### src/rtl/md_unit.sv
// md_unit: iterative multiply/divide unit feeding the architectural HI/LO pair.
// A launch latches operand magnitudes and signs. CALC runs WIDTH shift-add
// multiply steps or WIDTH restoring-divide steps. FIX applies the sign
// correction and writes HI/LO.
//
// Handshake: start is a single-cycle request. It is honoured only while busy is
// low. While busy is high, start, hi_we and lo_we are ignored. done pulses for
// one cycle, and in that same cycle busy is low and hi/lo carry the new result.
module md_unit #(
  parameter int WIDTH = 32,
  parameter int CNT_W = 6
) (
  input  logic             clk,
  input  logic             reset,
  input  logic             start,
  input  logic [1:0]       op,
  input  logic [WIDTH-1:0] srcA,
  input  logic [WIDTH-1:0] srcB,
  input  logic             hi_we,
  input  logic             lo_we,
  input  logic [WIDTH-1:0] wdata,
  output logic             busy,
  output logic             done,
  output logic [WIDTH-1:0] hi,
  output logic [WIDTH-1:0] lo
);

  typedef enum logic [1:0] {
    IDLE = 2'd0,
    CALC = 2'd1,
    FIX  = 2'd2
  } state_t;

  localparam logic [CNT_W-1:0] LAST_ITER = CNT_W'(WIDTH - 1);

  state_t             state;
  state_t             state_next;
  logic [CNT_W-1:0]   cnt;
  logic [1:0]         op_reg;
  logic               sign_a;
  logic               sign_b;
  logic               div_zero;
  logic [WIDTH-1:0]   a_reg;      // multiplicand magnitude
  logic [WIDTH-1:0]   b_reg;      // divisor magnitude
  logic [2*WIDTH-1:0] acc;        // product accumulator; low half doubles as dividend/quotient
  logic [WIDTH-1:0]   rem;        // committed partial remainder

  // Launch-time operand conditioning.
  logic               is_signed;
  logic [WIDTH-1:0]   mag_a;
  logic [WIDTH-1:0]   mag_b;

  // Per-iteration datapath.
  logic [WIDTH:0]     mul_sum;
  logic [WIDTH:0]     div_shift;  // WIDTH+1 bit trial partial remainder
  logic [WIDTH:0]     div_diff;
  logic               div_ge;
  logic               unused_bits;

  // Sign-corrected results presented during FIX.
  logic [2*WIDTH-1:0] prod_fix;
  logic [WIDTH-1:0]   quo_fix;
  logic [WIDTH-1:0]   rem_fix;

  // Operand magnitudes: signed ops use |x|, so 0x80000000 stays 0x80000000 as unsigned.
  always_comb begin
    is_signed = ~op[0];
    mag_a     = (is_signed && srcA[WIDTH-1]) ? (~srcA + 1'b1) : srcA;
    mag_b     = (is_signed && srcB[WIDTH-1]) ? (~srcB + 1'b1) : srcB;
  end

  // One multiply step (add-then-shift) and one restoring divide step.
  always_comb begin
    mul_sum     = {1'b0, acc[2*WIDTH-1:WIDTH]} + (acc[0] ? {1'b0, a_reg} : {(WIDTH+1){1'b0}});
    div_shift   = {rem, acc[WIDTH-1]};
    div_ge      = (div_shift >= {1'b0, b_reg});
    div_diff    = div_shift - {1'b0, b_reg};
    // After a successful subtract the difference is below b_reg, so its top bit is always zero.
    unused_bits = div_diff[WIDTH];
  end

  // Sign correction applied in FIX: product and quotient by sign xor, remainder by dividend sign.
  always_comb begin
    prod_fix = (sign_a ^ sign_b) ? (~acc + 1'b1) : acc;
    quo_fix  = (sign_a ^ sign_b) ? (~acc[WIDTH-1:0] + 1'b1) : acc[WIDTH-1:0];
    rem_fix  = sign_a ? (~rem + 1'b1) : rem;
  end

  // State register.
  always_ff @(posedge clk) begin
    if (reset) state <= IDLE;
    else       state <= state_next;
  end

  // Next-state logic: launch, count WIDTH iterations, one fix-up cycle.
  always_comb begin
    state_next = state;
    case (state)
      IDLE:    if (start) state_next = CALC;
      CALC:    if (cnt == LAST_ITER) state_next = FIX;
      FIX:     state_next = IDLE;
      default: state_next = IDLE;
    endcase
  end

  // State-decoded outputs.
  always_comb begin
    busy = (state != IDLE);
  end

  // Datapath, HI/LO and the done pulse.
  always_ff @(posedge clk) begin
    if (reset) begin
      cnt      <= '0;
      op_reg   <= '0;
      sign_a   <= 1'b0;
      sign_b   <= 1'b0;
      div_zero <= 1'b0;
      a_reg    <= '0;
      b_reg    <= '0;
      acc      <= '0;
      rem      <= '0;
      hi       <= '0;
      lo       <= '0;
      done     <= 1'b0;
    end else begin
      done <= 1'b0;
      case (state)
        IDLE: begin
          if (start) begin
            // start wins over a same-cycle MTHI/MTLO.
            op_reg   <= op;
            sign_a   <= is_signed & srcA[WIDTH-1];
            sign_b   <= is_signed & srcB[WIDTH-1];
            div_zero <= (srcB == '0);
            a_reg    <= mag_a;
            b_reg    <= mag_b;
            cnt      <= '0;
            rem      <= '0;
            acc      <= op[1] ? {{WIDTH{1'b0}}, mag_a} : {{WIDTH{1'b0}}, mag_b};
          end else begin
            if (hi_we) hi <= wdata;
            if (lo_we) lo <= wdata;
          end
        end
        CALC: begin
          cnt <= cnt + 1'b1;
          if (!op_reg[1]) begin
            acc <= {mul_sum, acc[WIDTH-1:1]};
          end else begin
            rem             <= div_ge ? div_diff[WIDTH-1:0] : div_shift[WIDTH-1:0];
            acc[WIDTH-1:0]  <= {acc[WIDTH-2:0], div_ge};
          end
        end
        FIX: begin
          done <= 1'b1;
          if (!op_reg[1]) begin
            hi <= prod_fix[2*WIDTH-1:WIDTH];
            lo <= prod_fix[WIDTH-1:0];
          end else begin
            // With a zero divisor the remainder equals |srcA|, so rem_fix restores srcA.
            hi <= rem_fix;
            lo <= div_zero ? {WIDTH{1'b1}} : quo_fix;
          end
        end
        default: ;
      endcase
    end
  end

endmodule
### config.mk
export PLATFORM = asap7
export DESIGN_NAME = md_unit
export DESIGN_NICKNAME = d
export VERILOG_FILES = /design/src/rtl/md_unit.sv
export SDC_FILE = /design/constraint.sdc
export NUM_CORES = 1
export LEC_CHECK = 0
export ABC_AREA = 0
export BUFFER_PORTS_ARGS = -buffer_cell BUFx3_ASAP7_75t_R
export CORE_ASPECT_RATIO = 1.4
export CORE_MARGIN = 1.5
export CORE_UTILIZATION = 40
export CORNER = BC
export CTS_CLUSTER_SIZE = 24
export DETAILED_ROUTE_END_ITERATION = 8
export PLACE_DENSITY = 0.59
export SLEW_MARGIN = 15
export SYNTH_ARGS = -nofsm -noshare
export SYNTH_HDL_FRONTEND = slang
export SYNTH_SLANG_ARGS = --single-unit
### constraint.sdc
# times in ps, capacitances in fF
create_clock -name clk -period 1340 [get_ports clk]
set_clock_uncertainty 5 [all_clocks]
set_input_delay 67 -clock clk [delete_from_list [all_inputs] [get_ports clk]]
set_output_delay 67 -clock clk [all_outputs]
set_load 2 [all_outputs]
Yosys cells after proc, flatten, opt, wreduce, memory -nomap -nowiden
Index checks and enable logic that the tools add are counted.

Add/subtract/negate cells: 8. Magnitude comparators: 1. Equality and inequality tests: 10. Multiplexer cells: 30. Bitwise logic cells: 9. Reductions and logical operators: 14.

Operators with widths (count): $mux W32 (18); $pmux W32 S2 (3); $add A32 B1 Y32 const B (4); $mux W64 (2); $not A32 Y32 (4); $pmux W64 S2 (1); $add A64 B1 Y64 const B (1); $not A64 Y64 (1); $add A32 B32 Y33 (1); $ge A33 B32 Y1 (1); $logic_not A32 Y1 (1); $sub A32 B32 Y32 (1); $ne A2 B2 Y1 const B (7); $pmux W6 S2 (1); $reduce_and A3 Y1 (4); $add A6 B1 Y6 const B (1); $eq A6 B5 Y1 const B (1); $mux W6 (1); $reduce_and A2 Y1 (3); $reduce_bool A2 Y1 (3); $mux W2 (2); $pmux W2 S2 (1); $and A1 B1 Y1 (2); $eq A2 B1 Y1 const B (1); other kinds (6) (7).

Flip-flop bits (word level): 238. Input port bits: 103. Logic and storage cells: 86.

Logic depth before layout (Yosys ltp)
Gate-level depths: netlist of run 1.

Depth in word-level cells: 6. Mapped depth: 18. Gate-level depth less buffers: 12.

Worst setup path before layout of run 1
No wires, ideal clock.

Path kind: reg2reg. Start point: reg acc[0]. End point: reg acc[61]. Arrival time: 449.6 ps. Data required time: 1322.8 ps. Setup slack: 873.2 ps. Cell stages (with the launch flop): 19. Cell sequence: DFFHQNx1 BUFx4f BUFx6f BUFx3 BUFx2 BUFx2 BUFx2 BUFx2 NOR2x1 FAx1 AO221x1 OA221x2 OA22x2 OR5x1 NAND3x1 AOI221x1 OA21x2 XOR2x2 OAI22x1.

Longest elaborated chain between the ends: 4.

Ends and longest elaborated chain: start: declaration (RTL line 45) `logic [2*WIDTH-1:0] acc;`; start signal: assignment (RTL line 140) `acc <= op[1] ? {{WIDTH{1'b0}}, mag_a} : {{WIDTH{1'b0}}, mag_b};`; start signal: assignment (RTL line 149) `acc <= {mul_sum, acc[WIDTH-1:1]};`; start signal: indexed assignment (RTL line 152) `acc[WIDTH-1:0] <= {acc[WIDTH-2:0], div_ge};`; $mux W32 (RTL line 74) `mul_sum = {1'b0, acc[2*WIDTH-1:WIDTH]} + (acc[0] ? {1'b0, a_reg} : {(WIDTH+1){1'b0}});`; $add A32 B32 Y33 (RTL line 74); $mux W32 (RTL line 148) `if (!op_reg[1]) begin`; $pmux W64 S2 (RTL line 128) `case (state)`.

Every way passes these cells. The select of a mux whose other input is x is not followed. A chain may end at the register's enable or synchronous reset.

Final worst setup path of run 1
Start point: reg acc[0]. End point: reg hi[26].

Longest elaborated chain between the ends: 5.

Ends and longest elaborated chain: $not A64 Y64 (RTL line 84) `prod_fix = (sign_a ^ sign_b) ? (~acc + 1'b1) : acc;`; $add A64 B1 Y64 (RTL line 84); $mux W64 (RTL line 84); $mux W32 (RTL line 157) `if (!op_reg[1]) begin`; $pmux W32 S2 (RTL line 128); end signal: assignment (RTL line 142) `if (hi_we) hi <= wdata;`; end signal: assignment (RTL line 158) `hi <= prod_fix[2*WIDTH-1:WIDTH];`; end signal: assignment (RTL line 162) `hi <= rem_fix;`; end: declaration (RTL line 24) `output logic [WIDTH-1:0] hi,`.

Every way passes these cells.

==> results of run 1 <==
==> power by group through the flow <==
stage | Clock (mW) | Combinational, mW | Sequential, mW
after floorplan | 0 | 0.233 | 0.309
after global placement | 0 | 0.267 | 0.325
after detailed placement | 0 | 0.268 | 0.326
after CTS | 0.216 | 0.269 | 0.317
after global routing | 0.223 | 0.279 | 0.318
final | 0.215 | 0.272 | 0.317
==> stage by stage <==
step | worst slack [ps] | hold slack, ps | total power [mW] | util (%)
global placement | 905.3 | 35.49 | 0.5926 | 40.94
detailed placement | 894.9 | 36.32 | 0.5937 | 40.94
finish | 820.5 | 16.38 | 0.8043 | 41.76
floorplan | 873.2 | 34.10 | 0.5419 | -
CTS | 891.3 | 12.99 | 0.8021 | 41.68
global route | 849.4 | 14.74 | 0.8208 | 41.76
==> cell families (layout without fill, tap and decap cells) <==
kind of cell             count (synthesis)  after routing  share of synthesized area [%]
adder cells (fa/ha/maj)                 35             35                          1.492
AND/OR/NAND/NOR                        922            922                          26.92
buffers and inverters                  488            457                          8.976
XOR/XNOR                               285            285                          14.40
AO/OA/AOI/OAI                          719            719                          26.45
flip-flops                             237            237                          21.76
==> routing by layer <==
layer | GRT usage [%] | wire [um] | part of all wire [%] | vias up
M6 | 0 | 1 | 0.010 | 0
M3 | 27.18 | 5384 | 54 | 1611
M1 | - | - | - | 9334
M7 | 0 | 0 | 0 | -
M5 | 3.414 | 470 | 4.7 | 2
M2 | 23.44 | 3383 | 34 | 14480
M4 | 2.111 | 784 | 7.8 | 256
==> synthesized netlist by cell type, drive strengths merged (14+ instances only) <==
cell type and instances:
AO21 208, OR2 104, AOI21 34, NAND3 20, NAND2 145, OR5 19
AND4 59, OR4 58, AO221 62, AO32 25, OR3 143, OAI22 28
AND3 99, BUF 234, DFFHQN 237, AND5 21, XOR2 63, OAI21 30
AO22 14, OA211 166, NOR2 127, XNOR2 222, OA21 84, AND2 121
INV 254, MAJ 33
==> layout make-up <==
cell class	instances	area [um2]	area share, %
Clock buffer	19	5.118	1.553
Sequential cell	237	69.15	20.99
Tap cell	246	7.173	2.177
Multi-Input combinational cell	1961	220.0	66.76
Inverter	254	11.14	3.381
Timing Repair Buffer	179	16.24	4.929
Clock inverter	5	0.6998	0.2124
==> path summary, 6_finish.rpt <==
kind            start        end  slack, ps  cells past startpoint
max reg2reg    acc[0]     hi[26]        821                     10
min reg2reg     hi[0]      hi[0]         37                      1
min          srcA[27]  a_reg[27]         16                      3
max            acc[0]     hi[26]        821                     10
==> critical path: stages, from the launching register on <==
cell	delay, ps
DFFHQNx3	79
BUFx6f	33
AND5x1	66
AND4x1	50
AND4x1	33
AND2x2	28
AND4x1	33
AO21x1	17
XOR2x2	25
AO21x1	13
AND3x1	18
==> out/results.txt, run 1 <==
Synth top area share - 21.76%
Syn-to-layout area delta - 3.760%
sequential area share after synthesis - 21.76%
Final GP Congestion - 0.6230
IO Pins - 169
Clk network pwr share - 26.7%
worst-path maximum fanout - 97
Die ar. - 974.3 um2
first-pass GRT wire length - 14050 um
class of the worst hold path - primary input to flop
hpwl dp - 7811 um
pin count of the biggest net entering global routing - 98
htree depth - 1
switching pwr - 0.2640 mW
Setup-failing EPs final - 0
Worst-Skew Late Latency - 67 ps
Setup TNS - 0 ps
final net count - 2753
PD cells - 2441 nW/um2
Die Wd - 26.81 um
fraction of layout cells with a size suffix above 1 - 39.25%
combinational share of power - 33.9%
Seq pwr share - 39.4%
number of inserted diodes - 0
Post-Syn Area - 317.6 um2
drt first pass iters - 4
post-route ant nets - 0
most common cell after layout, fill and taps aside - INVx1
site row count - 123
GRT overflow - 0
Biggest register - acc
Syn Area/Cell - 0.1182 um2
fill count - 3946
placed cell count - 2875
Slew @ Worst Pin - 309.2 ps
clk sink count - 237
Net Count, Synth - 2791
Synth Warn # - 1
Port Buffer Count - 168
commonest non-fill, non-tap cells in the layout - INVx1, DFFHQNx1, XNOR2x2
Yosys top cell by area - DFFHQNx1
Post-CTS Setup Bufs - 0
Post-Layout Cell Count - 2901
via count - 25680
Tot GR Track Use - 11.71%
clk buf depth - 3
Post-synth ARST share - 0%
DRC - 0
Initial Util - 40.25%
Max Cap Viol - 0
WL/cell - 3.455 um
fin. max-slew vios - 0
Post-CTS Hold Buffers - 0
core area - 789.1 um2
RSZ-0062 raised after global routing - no
placed cell areas - 323.0 um2
Hold Vio Cnt, Final - 0
headroom to the max-slew limit - 3.365%
Synth Register Bits - 237
Net Sw Frac - 32.82%
clock transition at the registers of the reported paths - 14 ps
Max rail drop VDD - 1.239 mV
minimum clock period - 519.5 ps
Worst EP required - 1389 ps
outcome - finished, final reports clean
flip-flop count of the largest register after layout - 64
Main synth FF type - DFFHQNx1
internal power - 0.5401 mW
Mapped Cells - 2686
kind of critical path - flop to flop
Cell variety after synth - 44
initial drt markers - 677
CTS Buf Count - 15
Root Buffer - BUFx8
P_leak - 231.8 nW
f_max - 1.925 GHz
Critical Path AT - 568 ps
chip height - 36.34 um
drt total wl - 10020 um
vias per inst - 8.852
post-route design area - 329.5 um2
top cells by area, synth - DFFHQNx1, XNOR2x2, OA211x2, AO21x1, BUFx2
post_cts resized - 0
vias in the first global route - 22230
CP endpoint kind - flop
CP startpoint kind - flop
CTS tree - done
crit share post-route - 38.77%
Power figures use the tool's default switching activity.
==> inputs of run 2 (changes only) <==
Settings changed: PLACE_DENSITY 0.59 to 0.61.
Clock period 1340 ps to 420 ps, I/O delays scaled along.
==> out/results.txt, run 2 (same netlist as run 1, synthesis figures left out) <==
outcome - complete, but fails checks
violated checks - negative setup slack
min-delay src - srcB[11]
fraction of layout cells with a size suffix above 1 - 43.28%
Max Cap Viol - 0
FF-to-FF path depth - 10
Worst-Skew Late Latency - 69 ps
f_max - 2.341 GHz
DRC - 0
minimum clock period - 427.2 ps
CP startpoint kind - flop
Post-CTS Hold Buffers - 156
commonest non-fill, non-tap cells in the layout - INVx1, DFFHQNx1, XNOR2x2
Max rail drop VDD - 3.418 mV
Post-Layout Cell Count - 3090
placed cell count - 2907
hold_ws - 3.783 ps
chip height - 36.34 um
flip-flop count of the largest register after layout - 64
hold path endpoint - b_reg[11]
Die ar. - 974.3 um2
critical register-to-register path startpoint - acc[0]
hpwl dp - 7680 um
vias per inst - 8.457
M2 Usage GRT - 23.45%
post_cts resized - 0
final net count - 2940
core area - 789.1 um2
RSZ-0062 raised after global routing - no
PD cells - 7845 nW/um2
post-route ant nets - 0
pin count of the biggest net entering global routing - 86
Biggest register - acc
first-pass GRT wire length - 14100 um
Slew @ Worst Pin - 231.7 ps
worst hold path stage count - 4
worst-path maximum fanout - 85
site row count - 123
drt total wl - 9831 um
Tot GR Track Use - 11.57%
most common cell after layout, fill and taps aside - INVx1
Worst R2R End - acc[62]
kind of critical path - flop to flop
class of the worst hold path - primary input to flop
clk sink count - 237
clock transition at the registers of the reported paths - 19 ps
WL/cell - 3.182 um
headroom to the max-slew limit - 27.59%
htree depth - 1
CTS tree - done
grt M3 use - 26.72%
fin. max-slew vios - 0
crit share post-route - 101.7%
Setup-failing EPs final - 1
Port Buffer Count - 168
Critical Path AT - 476 ps
Die Wd - 26.81 um
clk buf depth - 3
busiest grt layer - M3
P_leak - 242.8 nW
IO Pins - 169
M4 Resource Use GR - 1.638%
vias in the first global route - 23330
Root Buffer - BUFx8
Pwr Total - 2.703 mW
Final GP Congestion - 0.6345
Initial Util - 40.25%
CTS Buf Count - 15
Post-CTS Setup Bufs - 0
GRT overflow - 0
CP endpoint kind - flop
Setup TNS - -7.150 ps
flop2flop setup slack - -7 ps
via count - 26130
initial drt markers - 723
number of inserted diodes - 0
Syn-to-layout area delta - 8.480%
Hold Vio Cnt, Final - 0
setup ws final - -7.150 ps
Worst EP required - 469 ps
drt first pass iters - 4
==> run 2: how the worst max path moves through the flow <==
stage | from | end | slack [ps] | cells after the start
after floorplan | acc[0] | acc[61] | 2 | 18
after global placement | acc[0] | acc[62] | 50 | 10
after detailed placement | acc[0] | acc[62] | 48 | 10
after CTS | acc[0] | acc[62] | 39 | 10
after global routing | acc[0] | acc[62] | 7 | 10
final | acc[0] | acc[62] | -7 | 10
==> run 2: routing by layer <==
metal | share of wire [%] | wire (um) | up-vias
M5 | 4.8 | 475 | 2
M2 | 34 | 3296 | 14610
M1 | - | - | 9710
M7 | 0.061 | 6 | -
M6 | 0 | 0 | 2
M4 | 7.8 | 768 | 230
M3 | 54 | 5284 | 1583
==> run 2: stage by stage <==
step | instance area [um2] | setup WS, ps | utilization [%]
final | 344.5 | -7.150 | 43.66
after global routing | 344.5 | 6.564 | 43.66
after CTS | 344.4 | 39.48 | 43.65
after detailed placement | 326.0 | 47.57 | 41.32
after global placement | 326.0 | 50.01 | 41.32
after floorplan | 317.9 | 2.163 | -
==> run 2: layout make-up <==
cell class                 count  area [um2]
clock inverter                 4      0.6415
sequential                   237       69.15
multi-input combinational   1961       220.0
tap                          246       7.173
inverter                     254       11.14
fill                        4060       444.6
clock buffer                  22       6.386
timing repair buffer         366       30.02
==> run 2: power by group <==
part           internal (mW)  switching [mW]
registers              0.915          0.0795
logic                  0.478           0.442
clock network          0.440           0.348
total                   1.83           0.869
==> run 2: critical path, stage by stage, from the launching register on <==
cell and delay, ps:
DFFHQNx3 61, BUFx6f 28, BUFx3 64, OR5x1 39, AND3x1 17, OA22x2 19
OA31x2 20, OA211x2 22, OA21x2 16, OR4x1 29, AOI21x1 9
==> inputs of run 3 (changes only) <==
Settings changed: PLACE_DENSITY 0.61 to 0.59.
Clock period 420 ps to 470 ps, I/O delays scaled along.
==> out/results.txt, run 3 (same netlist as run 1, synthesis figures left out) <==
critical register-to-register path startpoint - acc[0]
initial drt markers - 741
post_cts resized - 0
Critical Path AT - 439 ps
Worst EP required - 515 ps
post-route ant nets - 0
multi-input logic area - 220.0 um2
fraction of layout cells with a size suffix above 1 - 43.26%
minimum clock period - 393.2 ps
Final GP Congestion - 0.6312
first-pass GRT wire length - 14350 um
drt first pass iters - 4
commonest non-fill, non-tap cells in the layout - INVx1, DFFHQNx1, XNOR2x2
delay-heaviest family, CP - compound AO/OA/AOI/OAI gates
CP endpoint kind - flop
Port Buffer Count - 168
M4 wire length - 792 um
clock transition at the registers of the reported paths - 16 ps
hold path endpoint - acc[25]
crit share post-route - 83.66%
CTS Buf Count - 16
M3 Wirelength - 5488 um
Worst-Skew Late Latency - 70 ps
GRT overflow - 0
Die ar. - 974.3 um2
site row count - 123
Root Buffer - BUFx8
vias per inst - 8.531
Setup TNS - 0 ps
Initial Util - 40.25%
final net count - 2938
drt total wl - 10120 um
pin count of the biggest net entering global routing - 68
WL/cell - 3.277 um
Max stage delay cell, worst path - DFFHQNx3
PD cells - 6920 nW/um2
Max rail drop VDD - 2.910 mV
class of the worst hold path - primary input to flop
hpwl dp - 7761 um
DRC - 0
outcome - finished, final reports clean
min-delay src - srcA[25]
Setup-failing EPs final - 0
IO Pins - 169
flop2flop setup slack - 77 ps
critical-path cell list - OR3x1, INVx1, FAx1, AO221x1, OA221x2, OA22x2, OR5x1, NAND3x1, AOI221x1, OA21x2, XOR2x2, OAI22x1
worst hold path stage count - 5
Max Cap Viol - 0
CP startpoint kind - flop
Slew @ Worst Pin - 230.9 ps
fill count - 3978
RSZ-0062 raised after global routing - no
CTS tree - done
clk buf depth - 3
vias in the first global route - 23540
FF-to-FF path depth - 12
Hold Vio Cnt, Final - 0
kind of critical path - flop to flop
dpl ws - 83.18 ps
Worst Path Buf+Inv - 1
htree depth - 1
worst-path maximum fanout - 22
Biggest register - acc
clk sink count - 237
fin. max-slew vios - 0
setup ws final - 76.78 ps
flip-flop count of the largest register after layout - 64
Worst R2R End - acc[61]
M2 WL - 3428 um
Syn-to-layout area delta - 8.200%
number of inserted diodes - 0
Die Wd - 26.81 um
via count - 26350
CP peak stage delay - 74 ps
chip height - 36.34 um
Pwr Total - 2.378 mW
Sequential Area - 69.15 um2
Tot GR Track Use - 11.85%
most common cell after layout, fill and taps aside - INVx1
headroom to the max-slew limit - 27.84%
Post-CTS Hold Buffers - 168
Post-CTS Setup Bufs - 0
core area - 789.1 um2
f_max - 2.543 GHz
P_leak - 240.5 nW
## run 3: changes by cell type in the layout (fill, tap and decap cells not counted)
cell / previous run / this run
BUFx12: 0 / 3
BUFx16f: 12 / 13
BUFx2: 159 / 172
BUFx24: 4 / 0
BUFx3: 204 / 193
BUFx4f: 1 / 0
BUFx6f: 5 / 2
CKINVDCx12: 0 / 1
CKINVDCx6p67: 1 / 0
CKINVDCx9p33: 0 / 1
INVx6: 0 / 1
INVx8: 1 / 0
## run 3: routing by layer
metal | vias up | part of all wire [%] | GRT usage (%)
M7 | - | 0 | 0
M6 | 0 | 0.059 | 0
M5 | 2 | 4.0 | 3.165
M4 | 244 | 7.8 | 1.958
M3 | 1624 | 54 | 27.66
M2 | 14780 | 34 | 23.97
M1 | 9707 | - | -
## run 3: stage by stage
| step | instance area [um2] | hold WS, ps | utilization, % | instances |
|---|---|---|---|---|
| after floorplan | 317.6 | 23.71 | - | 2686 |
| after global placement | 324.6 | 35.78 | 41.14 | 2893 |
| after detailed placement | 324.6 | 35.49 | 41.14 | 2893 |
| after CTS | 343.6 | 0.005336 | 43.55 | 3089 |
| after global routing | 343.6 | 1.702 | 43.55 | 3089 |
| final | 343.6 | 4.847 | 43.55 | 3089 |
## run 3: cell type report
type | count | area share, %
Inverter | 254 | 3.242
Sequential cell | 237 | 20.13
Timing Repair Buffer | 363 | 8.563
Clock buffer | 23 | 1.655
Multi-Input combinational cell | 1961 | 64.02
Clock inverter | 5 | 0.3055
Tap cell | 246 | 2.088
## run 3: worst max path at each step
| stage | slack, ps | startpoint | cells past startpoint | end |
|---|---|---|---|---|
| floorplan | 3 | acc[0] | 18 | acc[61] |
| global placement | 82 | acc[0] | 12 | acc[61] |
| detailed placement | 83 | acc[0] | 12 | acc[61] |
| CTS | 80 | acc[0] | 12 | acc[61] |
| global route | 67 | acc[0] | 12 | acc[61] |
| finish | 77 | acc[0] | 12 | acc[61] |
## run 3: worst min-delay path: stages
cell     delay [ps]
BUFx2            10
BUFx3            13
XNOR2x2          18
AO21x1           16
AOI21x1           7
## run 3: power breakdown
part / total, mW / internal (mW) / switching, mW
Sequential: 0.898 / 0.818 / 0.0799
Combinational: 0.812 / 0.426 / 0.386
Clock: 0.667 / 0.347 / 0.319
Total: 2.38 / 1.59 / 0.785
